**config.mk**
```make
export PLATFORM = asap7
export DESIGN_NAME = router_port_arbiter_flat
export DESIGN_NICKNAME = d
export VERILOG_FILES = /design/src/rtl/router_port_arbiter_pkg.sv /design/src/rtl/router_port_arbiter_if.sv /design/src/rtl/router_port_arbiter_rr_pick.sv /design/src/rtl/router_port_arbiter.sv /design/src/flat_wrapper.sv
export SDC_FILE = /design/constraint.sdc
export NUM_CORES = 1
export LEC_CHECK = 0
export ABC_CLOCK_PERIOD_IN_PS = 315
export BUFFER_PORTS_ARGS = -buffer_cell BUFx4_ASAP7_75t_R
export CORE_MARGIN = 1
export CORE_UTILIZATION = 55
export CORNER = BC
export CTS_BUF_LIST = BUFx8_ASAP7_75t_R
export CTS_CLUSTER_SIZE = 40
export DETAILED_ROUTE_END_ITERATION = 8
export PLACE_DENSITY_LB_ADDON = 0.2
export SETUP_SLACK_MARGIN = 50.0
export SLEW_MARGIN = 20
export SYNTH_ARGS = -nofsm -noshare
export SYNTH_HDL_FRONTEND = slang
export SYNTH_SLANG_ARGS = --single-unit
```
**constraint.sdc**
```tcl
# times in ps, capacitances in fF
create_clock -name clk -period 315 [get_ports clk]
set_input_delay 31.5 -clock clk [delete_from_list [all_inputs] [get_ports clk]]
set_output_delay 31.5 -clock clk [all_outputs]
set_load 5 [all_outputs]
```
**src/rtl/router_port_arbiter_pkg.sv**
```systemverilog
// Shared NoC arbiter definitions: default sizes, FSM state encoding and port numbering.
package noc_arb_pkg;
  localparam int NREQ_DEF = 5;
  localparam int DW_DEF   = 8;
  localparam int PIDX_W   = $clog2(NREQ_DEF);

  typedef enum logic {IDLE = 1'b0, LOCKED = 1'b1} arb_state_e;
  typedef logic [PIDX_W-1:0] port_idx_t;

  localparam port_idx_t DIR_00    = 3'd0;
  localparam port_idx_t DIR_01    = 3'd1;
  localparam port_idx_t DIR_10    = 3'd2;
  localparam port_idx_t DIR_11    = 3'd3;
  localparam port_idx_t PORT_CORE = 3'd4;

  // Modulo-n increment; n need not be a power of two.
  function automatic int wrap_inc(input int idx, input int n);
    return (idx + 1 >= n) ? 0 : idx + 1;
  endfunction
endpackage

```
**src/rtl/router_port_arbiter_if.sv**
```systemverilog
// Flit bus between NREQ requesters and one output: per-requester flit inputs, single registered output.
interface router_port_arbiter_if import noc_arb_pkg::*; #(
  parameter int NREQ = NREQ_DEF,
  parameter int DW   = DW_DEF
);
  localparam int IW = (NREQ > 1) ? $clog2(NREQ) : 1;

  logic [NREQ-1:0]    in_valid;
  logic [NREQ*DW-1:0] in_data;
  logic [NREQ-1:0]    in_last;
  logic [NREQ-1:0]    in_ready;
  logic               out_valid;
  logic [DW-1:0]      out_data;
  logic               out_last;
  logic               out_ready;
  logic [IW-1:0]      grant_id;
  logic               busy;

  modport slave (
    input  in_valid, in_data, in_last, out_ready,
    output in_ready, out_valid, out_data, out_last, grant_id, busy
  );

  modport master (
    output in_valid, in_data, in_last, out_ready,
    input  in_ready, out_valid, out_data, out_last, grant_id, busy
  );
endinterface

```
**src/rtl/router_port_arbiter_rr_pick.sv**
```systemverilog
// Cyclic first-one finder: lowest set request at or above i_ptr, wrapping at NREQ.
module rr_pick import noc_arb_pkg::*; #(
  parameter int NREQ = NREQ_DEF,
  localparam int IW  = (NREQ > 1) ? $clog2(NREQ) : 1
) (
  input  logic [NREQ-1:0] i_req,
  input  logic [IW-1:0]   i_ptr,
  output logic            o_found,
  output logic [IW-1:0]   o_idx
);
  always_comb begin
    int j;
    j       = 0;
    o_found = 1'b0;
    o_idx   = '0;
    for (int k = 0; k < NREQ; k++) begin
      j = int'(i_ptr) + k;
      if (j >= NREQ) j = j - NREQ;
      if (!o_found && i_req[j]) begin
        o_found = 1'b1;
        o_idx   = IW'(j);
      end
    end
  end
endmodule

```
**src/rtl/router_port_arbiter.sv**
```systemverilog
// Packet-locked round-robin arbiter: one owner holds the output until its tail flit is accepted.
module router_port_arbiter import noc_arb_pkg::*; #(
  parameter int NREQ = NREQ_DEF,
  parameter int DW   = DW_DEF
) (
  input  logic clk,
  input  logic rst_n,
  router_port_arbiter_if.slave bus
);
  localparam int IW = (NREQ > 1) ? $clog2(NREQ) : 1;

  arb_state_e      r_state;
  logic [IW-1:0]   r_owner;
  logic [IW-1:0]   r_rr_ptr;
  logic            r_out_valid;
  logic [DW-1:0]   r_out_data;
  logic            r_out_last;

  logic            w_found;
  logic [IW-1:0]   w_pick;
  logic            w_out_free;
  logic            w_acc;
  logic [DW-1:0]   w_own_data;
  logic            w_own_last;
  logic [NREQ-1:0] w_in_ready;

  rr_pick #(.NREQ(NREQ)) u_pick (
    .i_req   (bus.in_valid),
    .i_ptr   (r_rr_ptr),
    .o_found (w_found),
    .o_idx   (w_pick)
  );

  // Output slot is free when empty or draining this cycle: full throughput.
  assign w_out_free = !r_out_valid || bus.out_ready;
  assign w_acc      = (r_state == LOCKED) && bus.in_valid[r_owner] && w_out_free;
  assign w_own_data = bus.in_data[r_owner*DW +: DW];
  assign w_own_last = bus.in_last[r_owner];

  always_comb begin
    w_in_ready = '0;
    if (r_state == LOCKED && w_out_free) w_in_ready[r_owner] = 1'b1;
  end

  always_ff @(posedge clk or negedge rst_n) begin
    if (!rst_n) begin
      r_state     <= IDLE;
      r_owner     <= '0;
      r_rr_ptr    <= '0;
      r_out_valid <= 1'b0;
      r_out_data  <= '0;
      r_out_last  <= 1'b0;
    end else begin
      if (w_acc) begin
        r_out_valid <= 1'b1;
        r_out_data  <= w_own_data;
        r_out_last  <= w_own_last;
      end else if (bus.out_ready) begin
        r_out_valid <= 1'b0;
      end
      case (r_state)
        IDLE: if (w_found) begin
          r_owner <= w_pick;
          r_state <= LOCKED;
        end
        // An idle owner keeps the lock indefinitely; no timeout.
        LOCKED: if (w_acc && w_own_last) begin
          r_rr_ptr <= IW'(wrap_inc(int'(r_owner), NREQ));
          r_state  <= IDLE;
        end
      endcase
    end
  end

  assign bus.in_ready  = w_in_ready;
  assign bus.out_valid = r_out_valid;
  assign bus.out_data  = r_out_data;
  assign bus.out_last  = r_out_last;
  assign bus.grant_id  = r_owner;
  assign bus.busy      = (r_state == LOCKED);
endmodule

```
**src/flat_wrapper.sv**
```systemverilog
// flat-port wrapper written by rule: the top's interface ports become plain ports
module router_port_arbiter_flat import noc_arb_pkg::*;
#(
  parameter int NREQ = NREQ_DEF,
  parameter int DW   = DW_DEF
)
  (clk, rst_n, bus_in_valid, bus_in_data, bus_in_last, bus_out_ready, bus_in_ready, bus_out_valid, bus_out_data, bus_out_last, bus_grant_id, bus_busy);
  router_port_arbiter_if #(.NREQ(NREQ), .DW(DW)) bus_i ();
  input  logic clk;
  input  logic rst_n;
  input wire logic [$bits(bus_i.in_valid)-1:0] bus_in_valid;
  input wire logic [$bits(bus_i.in_data)-1:0] bus_in_data;
  input wire logic [$bits(bus_i.in_last)-1:0] bus_in_last;
  input wire logic [$bits(bus_i.out_ready)-1:0] bus_out_ready;
  output wire logic [$bits(bus_i.in_ready)-1:0] bus_in_ready;
  output wire logic [$bits(bus_i.out_valid)-1:0] bus_out_valid;
  output wire logic [$bits(bus_i.out_data)-1:0] bus_out_data;
  output wire logic [$bits(bus_i.out_last)-1:0] bus_out_last;
  output wire logic [$bits(bus_i.grant_id)-1:0] bus_grant_id;
  output wire logic [$bits(bus_i.busy)-1:0] bus_busy;
  assign bus_i.in_valid = bus_in_valid;
  assign bus_i.in_data = bus_in_data;
  assign bus_i.in_last = bus_in_last;
  assign bus_i.out_ready = bus_out_ready;
  assign bus_in_ready = bus_i.in_ready;
  assign bus_out_valid = bus_i.out_valid;
  assign bus_out_data = bus_i.out_data;
  assign bus_out_last = bus_i.out_last;
  assign bus_grant_id = bus_i.grant_id;
  assign bus_busy = bus_i.busy;
  router_port_arbiter #(.NREQ(NREQ), .DW(DW)) u_core (.clk(clk), .rst_n(rst_n), .bus(bus_i));
endmodule
```
# After elaboration in Yosys (flattened, before gate mapping)
# Index checks and enable logic that the tools add are counted.
# word_totals
input_bits,53
output_inout_bits,19
regBits,17
wordCells,92
# op_classes
addsub,10
n_mux,43
bitwise,1
n_lt_le_gt_ge,13
shift,1
n_reduce_logical,18
# ops
operator,count
$lt A32 B5 Y1 const B,5
$mux W32,5
$shiftx A40 B7 Y8,1
$mux W1,22
$bmux W1 S3,7
$ge A4 B3 Y1 const B,5
$sub A4 B3 Y5 const B,4
$mux W3,6
$logic_and A1 B1 Y1,9
$add A3 B1 Y4 const B,2
$add A3 B2 Y4 const B,2
$logic_not A1 Y1,5
$mux W5,1
$add A3 B3 Y4 const B,1
$lt A3 B4 Y1 const B,1
$reduce_and A2 Y1,2
$sub A3 B3 Y4 const B,1
$demux W1 S3,1
$ge A3 B1 Y1 const B,1
$ge A3 B3 Y1 const B,1
$pmux W1 S2,1
$reduce_bool A2 Y1,1
$logic_or A1 B1 Y1,1
$not A1 Y1,1

# Logic depth before layout (Yosys ltp)
# Gate-level depths: netlist (run 1).
# depth
ltp_word,20
ltp_mapped,9
ltp_nobuf,7

# Hierarchy
# A second synthesis (run 1) with hierarchy kept.
# hier_totals
cells_unflattened,265
hier_area_um2,30.793
# modules_own_cells
module,seq_area_each_um2,cells_each,area_each_um2,n_inst
router_port_arbiter,6.444,161,19.975,1
rr_pick,0.000,104,10.818,1

# Worst setup path before layout (run 1)
# Ideal clock, no wire load.
# synth_path
kind,register to register
from,register u_core.r_rr_ptr[2]
to,register u_core.r_owner[0] (netlist: u_core.bus.grant_id[0])
path_stages_with_launch,9
n_path_buf,1
synth_period_minus_slack_ps,248.3
setup_ps,14.7
arrival_time_ps,233.6
required_time_ps,300.3
slack_ps,66.7
cell_sequence,DFFASRHQNx1 > BUFx6f > AND2x4 > AO21x1 > OA211x2 > OR3x1 > OR5x2 > NAND2x2 > OA31x2
# synth_between
elab_chain_len,19
word_cells_on_any_way,53
classes_between,add/sub: 9; order compare: 5; mux: 30; reduce/logical: 9
# synth_lines
item,line_no,rtl
from (decl),router_port_arbiter.sv:14,logic [IW-1:0] r_rr_ptr;
from (signal assigned),router_port_arbiter.sv:68,"r_rr_ptr <= IW'(wrap_inc(int'(r_owner), NREQ));"
"parallel branches: the longest is 19 deep, another holds $sub A4 B3 Y5",-,
to (signal assigned),router_port_arbiter.sv:63,r_owner <= w_pick;
to (decl),router_port_arbiter.sv:13,logic [IW-1:0] r_owner;
# Parallel ways; which one is timed is not known. The select of a mux whose other input is x is not followed.
# A chain may end at the register's enable or synchronous reset.

# Worst setup path after layout (run 1)
# layout_path
from,register u_core.r_rr_ptr[1]
to,register u_core.r_owner[1] (netlist: u_core.bus.grant_id[1])
# Same word-level chain as after synthesis.

==> flow_summary.toml, run 1 <==
[outcome]
status = "completed"

[run]
maxCapViolations = 0

[clocking]
cts_hold_buffers = 0
clkLatencyLatePin_ps = 34
cts_buffers = 3
tritoncts = "built"
path_clk_slew_ps = 11
htreeDepth = 1
root_buffer = "BUFx8"
cts.sinks = 17
clk_path_buf_depth = 2

[global_route]
overflow = 0
grt_pass1_vias = 2662
grt.busiest_layer = "M2"
grtUsagem2_pct = 23.5
use_m4_pct = 2.53
grt_pass1_wl_mm = 1.23
grtUsageTotal_pct = 10.6
grt_max_degree = 21
m3_usage_pct = 20.5

[placement]
hpwl_um = 627
place.port_buffers = 71
gp_congestion = 0.574
pre_cts_ws_ps = 22.4
dpl.cell_count = 406

[timing]
setup_violations = 0
rsz0062_at_grt = "false"
slew_violations = 0
setup_slack_ps = 51.8
final_hold_viol_count = 0
max_slew_margin_pct = 76.6
hold_slack_ps = 0.526
fin_crit_ps = 263
finalCritPeriodShare_pct = 83.6
worstMarginPinSlew_ps = 74.9
skew_ps = 1.31
setup-tns-final_ps = 0
max_freq_ghz = 3.80

[die]
die_w_um = 9.57
core_area_um2 = 54.7
dieArea_um2 = 91.5
row_count = 27
boundaryPins = 72
chipHeight_um = 9.57
initial_core_util_pct = 57.5

[setup_path]
cp_max_fo = 5
cp-start-kind = "flop"
critPathArrivalTime_ps = 285
critPathRequiredTime_ps = 336
worstSetupEndpointType = "flop"
worstSetupPathType = "reg -> reg"

[detailed_routing]
dr_total_vias = 2881
drtIter0Drc = 64
routedWlPerCell_um = 1.90
ant_nets = 0
finalWirelength_um = 795
viasPerCell = 6.88
dr.pass1.iters = 4
drc = 0

[worst_hold_path]
hold_class = "in -> async"

[yosys]
synth_cells = 277
ys_seq_area_share_pct = 20.5
ys_seq_elements = 17
yosysTopAreaCell = "DFFASRHQNx1"
synth_top_area_share_pct = 20.5
synth_area_leaders = "DFFASRHQNx1 (20%), NAND2x1 (7.8%), OA211x2 (7.8%), AO21x1 (6.7%), AND2x2 (5.8%)"
synth_cell_types = 38
syn_area_um2 = 31.5
synth_warnings = 1
avgSynthCellArea_um2 = 0.114

[finish]
final_common_cell = "BUFx4"
diodes = 0
fin_nets = 419
drive_gt1_share_pct = 50.4
layout_common_cells = "BUFx4 (71), INVx1 (39), NAND2x1 (28)"
fin_cells = 419
area_delta_synth_final_pct = 32.3

[power]
p_leak_uw = 0.0252
power_per_cell_area_nw_per_um2 = 31600
power_uw = 1310
power_frac_seq_pct = 15.0
switching_share_pct = 44.9
p_sw_uw = 590
p_comb_share_pct = 79.4
clkPwrFrac_pct = 5.5
internal_power_uw = 725
ir_drop_v = 0.00633
## worst max-delay path, cell delays in order (launching register included)
cell and delay, ps:
DFFASRHQNx1 56, BUFx3 20, BUFx3 16, NOR2x2 12
AO32x1 31, OR3x1 27, OR5x2 44, NAND2x2 17
OA31x2 25
## layer usage
layer  up-vias  routed length (µm)
M5           0                  54
M2        1473                 264
M4          56                  94
M3         223                 381
M1        1129                   -
M6           0                   0
M7           -                   0
## layout make-up
| class | instances | area (µm²) |
|---|---|---|
| flip-flops and latches | 17 | 6.44 |
| fillers | 317 | 13.1 |
| inverters | 43 | 1.95 |
| tie cells | 17 | 0.744 |
| multi-input cells | 195 | 21.4 |
| clock inverters | 1 | 0.0583 |
| well taps | 54 | 1.57 |
| repair buffers | 89 | 8.97 |
| clock buffers | 3 | 0.525 |
## timing repair
action                                  CTS  global route
pin swaps                                 0             3
hold endpoints to repair                  0             0
resized for setup                         0             9
cloned                                    0             2
endpoints found under the setup margin    4             3
setup buffers                             6             1
## final timing paths
check | from | slack, ps | cells past startpoint | end
max | u_core.r_rr_ptr[1] | 52 | 8 | u_core.bus.grant_id[1]
min | rst_n | 0.5 | 1 | u_core.bus.out_data[2]
max reg2reg | u_core.r_rr_ptr[1] | 52 | 8 | u_core.bus.grant_id[1]
min reg2reg | u_core.bus.out_valid | 43 | 1 | u_core.bus.out_valid
max in group asynchronous | rst_n | 303 | 1 | u_core.bus.out_data[5]
min in group clk | bus_out_ready | 9 | 2 | u_core.bus.out_valid
## Yosys cell counts (all sizes together)
library cell	n
AOI22	1
TIEHI	1
OR2	9
OAI21	5
AND4	4
BUF	21
AO22	4
AND5	1
AND3	13
OR3	8
AND2	22
XOR2	1
NOR3	3
INV	43
AO21	25
AOI221	1
AOI21	1
AO32	10
AO211	3
NOR2	2
NAND2	29
OA31	5
OA211	21
OR5	1
XNOR2	3
DFFASRHQN	17
AO221	4
OR4	1
AO31	3
OA21	15
## flip-flops by register name (all words and copies together), names as in the netlist
| name | flops |
|---|---|
| u_core.bus.out_valid | 1 |
| u_core.r_rr_ptr | 3 |
| u_core.bus.grant_id | 3 |
| u_core.bus.busy | 1 |
| u_core.bus.out_last | 1 |
| u_core.bus.out_data | 8 |
## logic make-up after synthesis
group	Yosys count	synth area share, %
compound gates	98	38.1
buf+inv	64	11.7
flops	17	20.5
xor+xnor	4	2.04
simple gates	93	27.6
other cells	1	0.139
## stage by stage
step | area [µm²] | util [%]
after floorplan | 32.2 | -
after global placement | 40.1 | 73.2
after detailed placement | 40.1 | 73.2
after CTS | 41.2 | 75.3
after global routing | 41.7 | 76.1
final | 41.7 | 76.1
## power groups by stage
stage               Combinational (µW)  Sequential [µW]  Clock, µW
CTS                               1020              194       73.1
detailed placement                 992              209          0
finish                            1040              197       72.9
global route                      1080              201       75.3
global placement                   983              208          0
floorplan                          867              178          0
No activity file was read; power rests on OpenSTA's default activity.
==> inputs of run 2 (changes only) <==
--- a/config.mk
+++ b/config.mk
@@ -5,7 +5,7 @@
 export SDC_FILE = /design/constraint.sdc
 export NUM_CORES = 1
 export LEC_CHECK = 0
-export ABC_CLOCK_PERIOD_IN_PS = 315
+export ABC_CLOCK_PERIOD_IN_PS = 248
 export BUFFER_PORTS_ARGS = -buffer_cell BUFx4_ASAP7_75t_R
 export CORE_MARGIN = 1
 export CORE_UTILIZATION = 55
==> constraint.sdc (replaced) <==
# times in ps, capacitances in fF
create_clock -name clk -period 248 [get_ports clk]
set_input_delay 24.8 -clock clk [delete_from_list [all_inputs] [get_ports clk]]
set_output_delay 24.8 -clock clk [all_outputs]
set_load 5 [all_outputs]
==> flow_summary.toml, run 2 (synthesis gave the netlist of run 1 again) <==
[die]
dieArea_um2 = 91.5
core_area_um2 = 54.7
die_w_um = 9.57
boundaryPins = 72
chipHeight_um = 9.57
initial_core_util_pct = 57.5
row_count = 27

[global_route]
grt_pass1_wl_mm = 1.45
grtUsagem2_pct = 25.8
grt.busiest_layer = "M3"
grt_max_degree = 18
grtUsageTotal_pct = 12.6
m3_usage_pct = 26.9
use_m4_pct = 2.71
overflow = 0
grt_pass1_vias = 3148

[clocking]
cts_buffers = 3
cts.sinks = 17
htreeDepth = 1
clkLatencyLatePin_ps = 34
tritoncts = "built"
clk_path_buf_depth = 2
root_buffer = "BUFx8"
path_clk_slew_ps = 11

[timing]
fin_crit_ps = 248
skew_ps = 1.25
setup-tns-final_ps = -0.0777
setup_violations = 1
setup_slack_ps = -0.0777
slew_violations = 0
final_hold_viol_count = 0
finalCritPeriodShare_pct = 100
rsz0062_at_grt = "true"
max_slew_margin_pct = 88.2
worstMarginPinSlew_ps = 37.8
max_freq_ghz = 4.03

[outcome]
failed_checks = "negative setup slack"
status = "finished with violations"

[detailed_routing]
drtIter0Drc = 81
dr.pass1.iters = 3
routedWlPerCell_um = 2.14
dr_total_vias = 3344
ant_nets = 0
drc = 0
finalWirelength_um = 995
viasPerCell = 7.19

[finish]
final_cell_area_um2 = 47.6
seq_area_um2 = 6.44
fin_nets = 465
fillers = 220
drive_gt1_share_pct = 58.2
largest_reg_flops = 8
diodes = 0
final_common_cell = "BUFx4"
multiInputGateArea_um2 = 21.8
layout_common_cells = "BUFx4 (67), BUFx3 (43), INVx1 (38)"
area_delta_synth_final_pct = 51.3

[setup_path]
worstSetupEndpointType = "flop"
reg2reg_from = "u_core.r_rr_ptr[1]"
cp-start-kind = "flop"
crit_path_end = "u_core.bus.grant_id[0]"
r2r_cells = 8
critPathArrivalTime_ps = 268
cp_max_fo = 16
worst-r2r-setup-slack_ps = -0.08
worstSetupPathType = "reg -> reg"
critPathRequiredTime_ps = 268
startpoint = "u_core.r_rr_ptr[1]"
reg2reg_to = "u_core.bus.grant_id[0]"

[run]
maxCapViolations = 0

[power]
power_per_cell_area_nw_per_um2 = 43000
ir_drop_v = 0.00976
power_uw = 2050
p_leak_uw = 0.0312

[placement]
hpwl_um = 656
placed_area_um2 = 42.8
gp_congestion = 0.548
place.port_buffers = 71

[worst_hold_path]
hold_depth = 2
hold_class = "in -> reg"
==> run 2: cell count changes in the layout (fill, tap and decap cells not counted), sizes merged <==
cell / delta
BUF: +45
INV: +1
==> run 2: what timing repair did <==
item / in CTS / in global routing
setup buffers: 21 / 3
endpoints found under the hold margin: 17 / 0
setup endpoints to repair: 22 / 23
resized for setup: 23 / 28
hold buffers: 1 / 0
pin swaps: 2 / 5
cloned: 3 / 1
==> run 2: cell type report <==
type	instances	share of cell area, %
Inverter	43	4.41
Multi-Input combinational cell	195	45.8
Tap cell	54	3.31
Timing Repair inverter	1	0.184
Clock buffer	3	1.10
Tie cell	17	1.56
Clock inverter	1	0.0918
Sequential cell	17	13.5
Timing Repair Buffer	134	30.0
==> run 2: power by group <==
group | switching [µW] | total, µW | internal [µW]
Sequential | 48.3 | 234 | 186
Combinational | 784 | 1720 | 936
Clock | 37.4 | 93.2 | 55.8
==> run 2: worst min path at each step <==
stage	start	end	slack [ps]
after floorplan	rst_n	u_core.bus.busy	8
after global placement	rst_n	u_core.bus.out_data[1]	34
after detailed placement	rst_n	u_core.bus.out_data[1]	34
after CTS	bus_out_ready	u_core.bus.out_valid	3
after global routing	bus_out_ready	u_core.bus.out_valid	4
final	bus_out_ready	u_core.bus.out_valid	4
==> run 2: worst max-delay path, stage by stage (launching register included) <==
cell         delay, ps
DFFASRHQNx1         42
BUFx6f              20
INVx3               15
AND2x2              21
AO22x1              21
OR3x1               23
OR5x2               47
NAND2x2             17
OA31x2              21
==> run 2: routing by layer <==
layer	vias up	routed length, µm
M1	1221	-
M7	-	0
M5	0	60
M3	303	518
M2	1756	277
M6	0	0
M4	64	138
==> run 2: per-stage QoR <==
step / hold WS, ps / util, % / worst slack (ps) / instances
global placement: 34.1 / 78.2 / 1.01 / 432
detailed placement: 33.8 / 78.2 / -4.36 / 432
CTS: 2.81 / 84.5 / 4.02 / 461
finish: 4.35 / 87.1 / -0.0777 / 465
global route: 3.67 / 87.1 / -3.15 / 465
floorplan: 7.90 / - / 3.49 / 293
==> inputs of run 3 (changes only) <==
--- a/config.mk
+++ b/config.mk
@@ -5,7 +5,7 @@
 export SDC_FILE = /design/constraint.sdc
 export NUM_CORES = 1
 export LEC_CHECK = 0
-export ABC_CLOCK_PERIOD_IN_PS = 248
+export ABC_CLOCK_PERIOD_IN_PS = 230
 export BUFFER_PORTS_ARGS = -buffer_cell BUFx4_ASAP7_75t_R
 export CORE_MARGIN = 1
 export CORE_UTILIZATION = 55
@@ -13,7 +13,7 @@
 export CTS_BUF_LIST = BUFx8_ASAP7_75t_R
 export CTS_CLUSTER_SIZE = 40
 export DETAILED_ROUTE_END_ITERATION = 8
-export PLACE_DENSITY_LB_ADDON = 0.2
+export PLACE_DENSITY = 0.92
 export SETUP_SLACK_MARGIN = 50.0
 export SLEW_MARGIN = 20
 export SYNTH_ARGS = -nofsm -noshare
==> constraint.sdc (replaced) <==
# times in ps, capacitances in fF
create_clock -name clk -period 230 [get_ports clk]
set_input_delay 23 -clock clk [delete_from_list [all_inputs] [get_ports clk]]
set_output_delay 23 -clock clk [all_outputs]
set_load 5 [all_outputs]
==> flow_summary.toml, run 3 (synthesis gave the netlist of run 1 again) <==
[outcome]
status = "finished with violations"
failed_checks = "negative setup slack"

[clocking]
cts_buffers = 3
clk_path_buf_depth = 2
root_buffer = "BUFx8"
htreeDepth = 1
clkLatencyLatePin_ps = 34
tritoncts = "built"
path_clk_slew_ps = 12
cts.sinks = 17

[finish]
fin_cells = 486
area_delta_synth_final_pct = 59.5
final_cell_area_um2 = 50.2
drive_gt1_share_pct = 61.6
fin_nets = 486
diodes = 0
largest_reg_flops = 8
final_common_cell = "BUFx4"
fillers = 141
layout_common_cells = "BUFx4 (65), BUFx3 (59), INVx1 (38)"
final_util_pct = 91.8

[die]
initial_core_util_pct = 57.5
boundaryPins = 72
chipHeight_um = 9.57
row_count = 27
core_area_um2 = 54.7
die_w_um = 9.57
dieArea_um2 = 91.5

[setup_path]
critPathArrivalTime_ps = 282
worstSetupPathType = "reg -> reg"
worstSetupEndpointType = "flop"
cp-start-kind = "flop"
cp_max_fo = 5
critPathRequiredTime_ps = 251

[placement]
gp_congestion = 0.564
hpwl_um = 722
pre_cts_ws_ps = -22.7
place.port_buffers = 71
dpl.cell_count = 446
placed_area_um2 = 43.9

[detailed_routing]
viasPerCell = 8.02
dr.pass1.iters = 4
routedWlPerCell_um = 2.82
finalWirelength_mm = 1.37
drc = 0
ant_nets = 0
dr_total_vias = 3898
drtIter0Drc = 111

[power]
power_per_cell_area_nw_per_um2 = 48700
p_comb_share_pct = 84.9
power_frac_seq_pct = 10.8
clkPwrFrac_pct = 4.2
ir_drop_v = 0.0112
internal_power_uw = 1390
p_sw_uw = 1060
switching_share_pct = 43.3
p_leak_uw = 0.0335

[global_route]
grt_pass1_wl_mm = 1.84
grt_pass1_vias = 3503
grt_max_degree = 18
overflow = 0
m3_usage_pct = 36.8
grt.busiest_layer = "M3"
grtUsageTotal_pct = 16.7
use_m4_pct = 4.09
grtUsagem2_pct = 32.9

[worst_hold_path]
hold_class = "in -> reg"

[timing]
final_hold_viol_count = 0
finalCritPeriodShare_pct = 113
setup-tns-final_ps = -121
rsz0062_at_grt = "true"
skew_ps = 1.21
setup_violations = 8
max_freq_ghz = 3.84
worstMarginPinSlew_ps = 43.2
slew_violations = 0
setup_slack_ps = -30.4
fin_crit_ps = 260
max_slew_margin_pct = 86.5

[run]
maxCapViolations = 0
[run 3: power groups by stage]
stage          clock network (µW)  logic, µW  registers [µW]
2_1_floorplan                   0       1220             243
3_3_place_gp                    0       1590             257
3_5_place_dp                    0       1610             260
4_1_cts                      99.4       1910             254
5_1_grt                       105       2100             266
6_report                      103       2080             265
[run 3: routing by layer]
layer	part of all wire [%]	wire length, µm
M7	0.15	2
M6	0	0
M5	7.7	105
M4	16	225
M3	50	681
M2	26	354
[run 3: repair_timing]
item | in CTS | in global routing
gates cloned | 4 | 0
setup buffers | 24 | 7
hold buffers | 1 | 0
endpoints found under the hold margin | 17 | 0
gates resized for setup | 50 | 7
setup endpoints to repair | 23 | 23
pin swaps | 13 | 5
[run 3: path summary, 6_finish.rpt]
check,cells past startpoint,from,slack [ps],to
worst max-delay path,8,u_core.r_rr_ptr[2],-30,u_core.bus.grant_id[1]
worst min-delay path,2,bus_out_ready,2,u_core.bus.out_valid
worst max register to register,8,u_core.r_rr_ptr[2],-30,u_core.bus.grant_id[1]
worst min register to register,1,u_core.bus.out_valid,44,u_core.bus.out_valid
max in group asynchronous,2,rst_n,216,u_core.r_rr_ptr[1]
min in group asynchronous,2,rst_n,3,u_core.bus.out_data[6]
[run 3: per-stage QoR]
stage	total power (µW)	hold WS [ps]
floorplan	1460	6.10
detailed placement	1870	32.4
CTS	2260	0.556
finish	2450	1.57
global placement	1850	32.1
global route	2470	1.42
[run 3: worst max-delay path, stage by stage (launching register included)]
cell         delay, ps
DFFASRHQNx1         54
BUFx3               23
AND2x4              14
AO21x1              16
OA211x2             26
OR3x1               26
OR5x2               43
NAND2x2             19
OA31x2              22
[run 3: cell type report]
type                    count  area (µm²)  share of cell area, %
clock buffers               3       0.525                   1.05
tie cells                  17       0.744                   1.48
clock inverters             1      0.0583                  0.116
well taps                  54        1.57                   3.14
repair buffers            156        16.6                   33.0
multi-input cells         195        22.3                   44.3
inverters                  43        2.04                   4.07
flip-flops and latches     17        6.44                   12.8
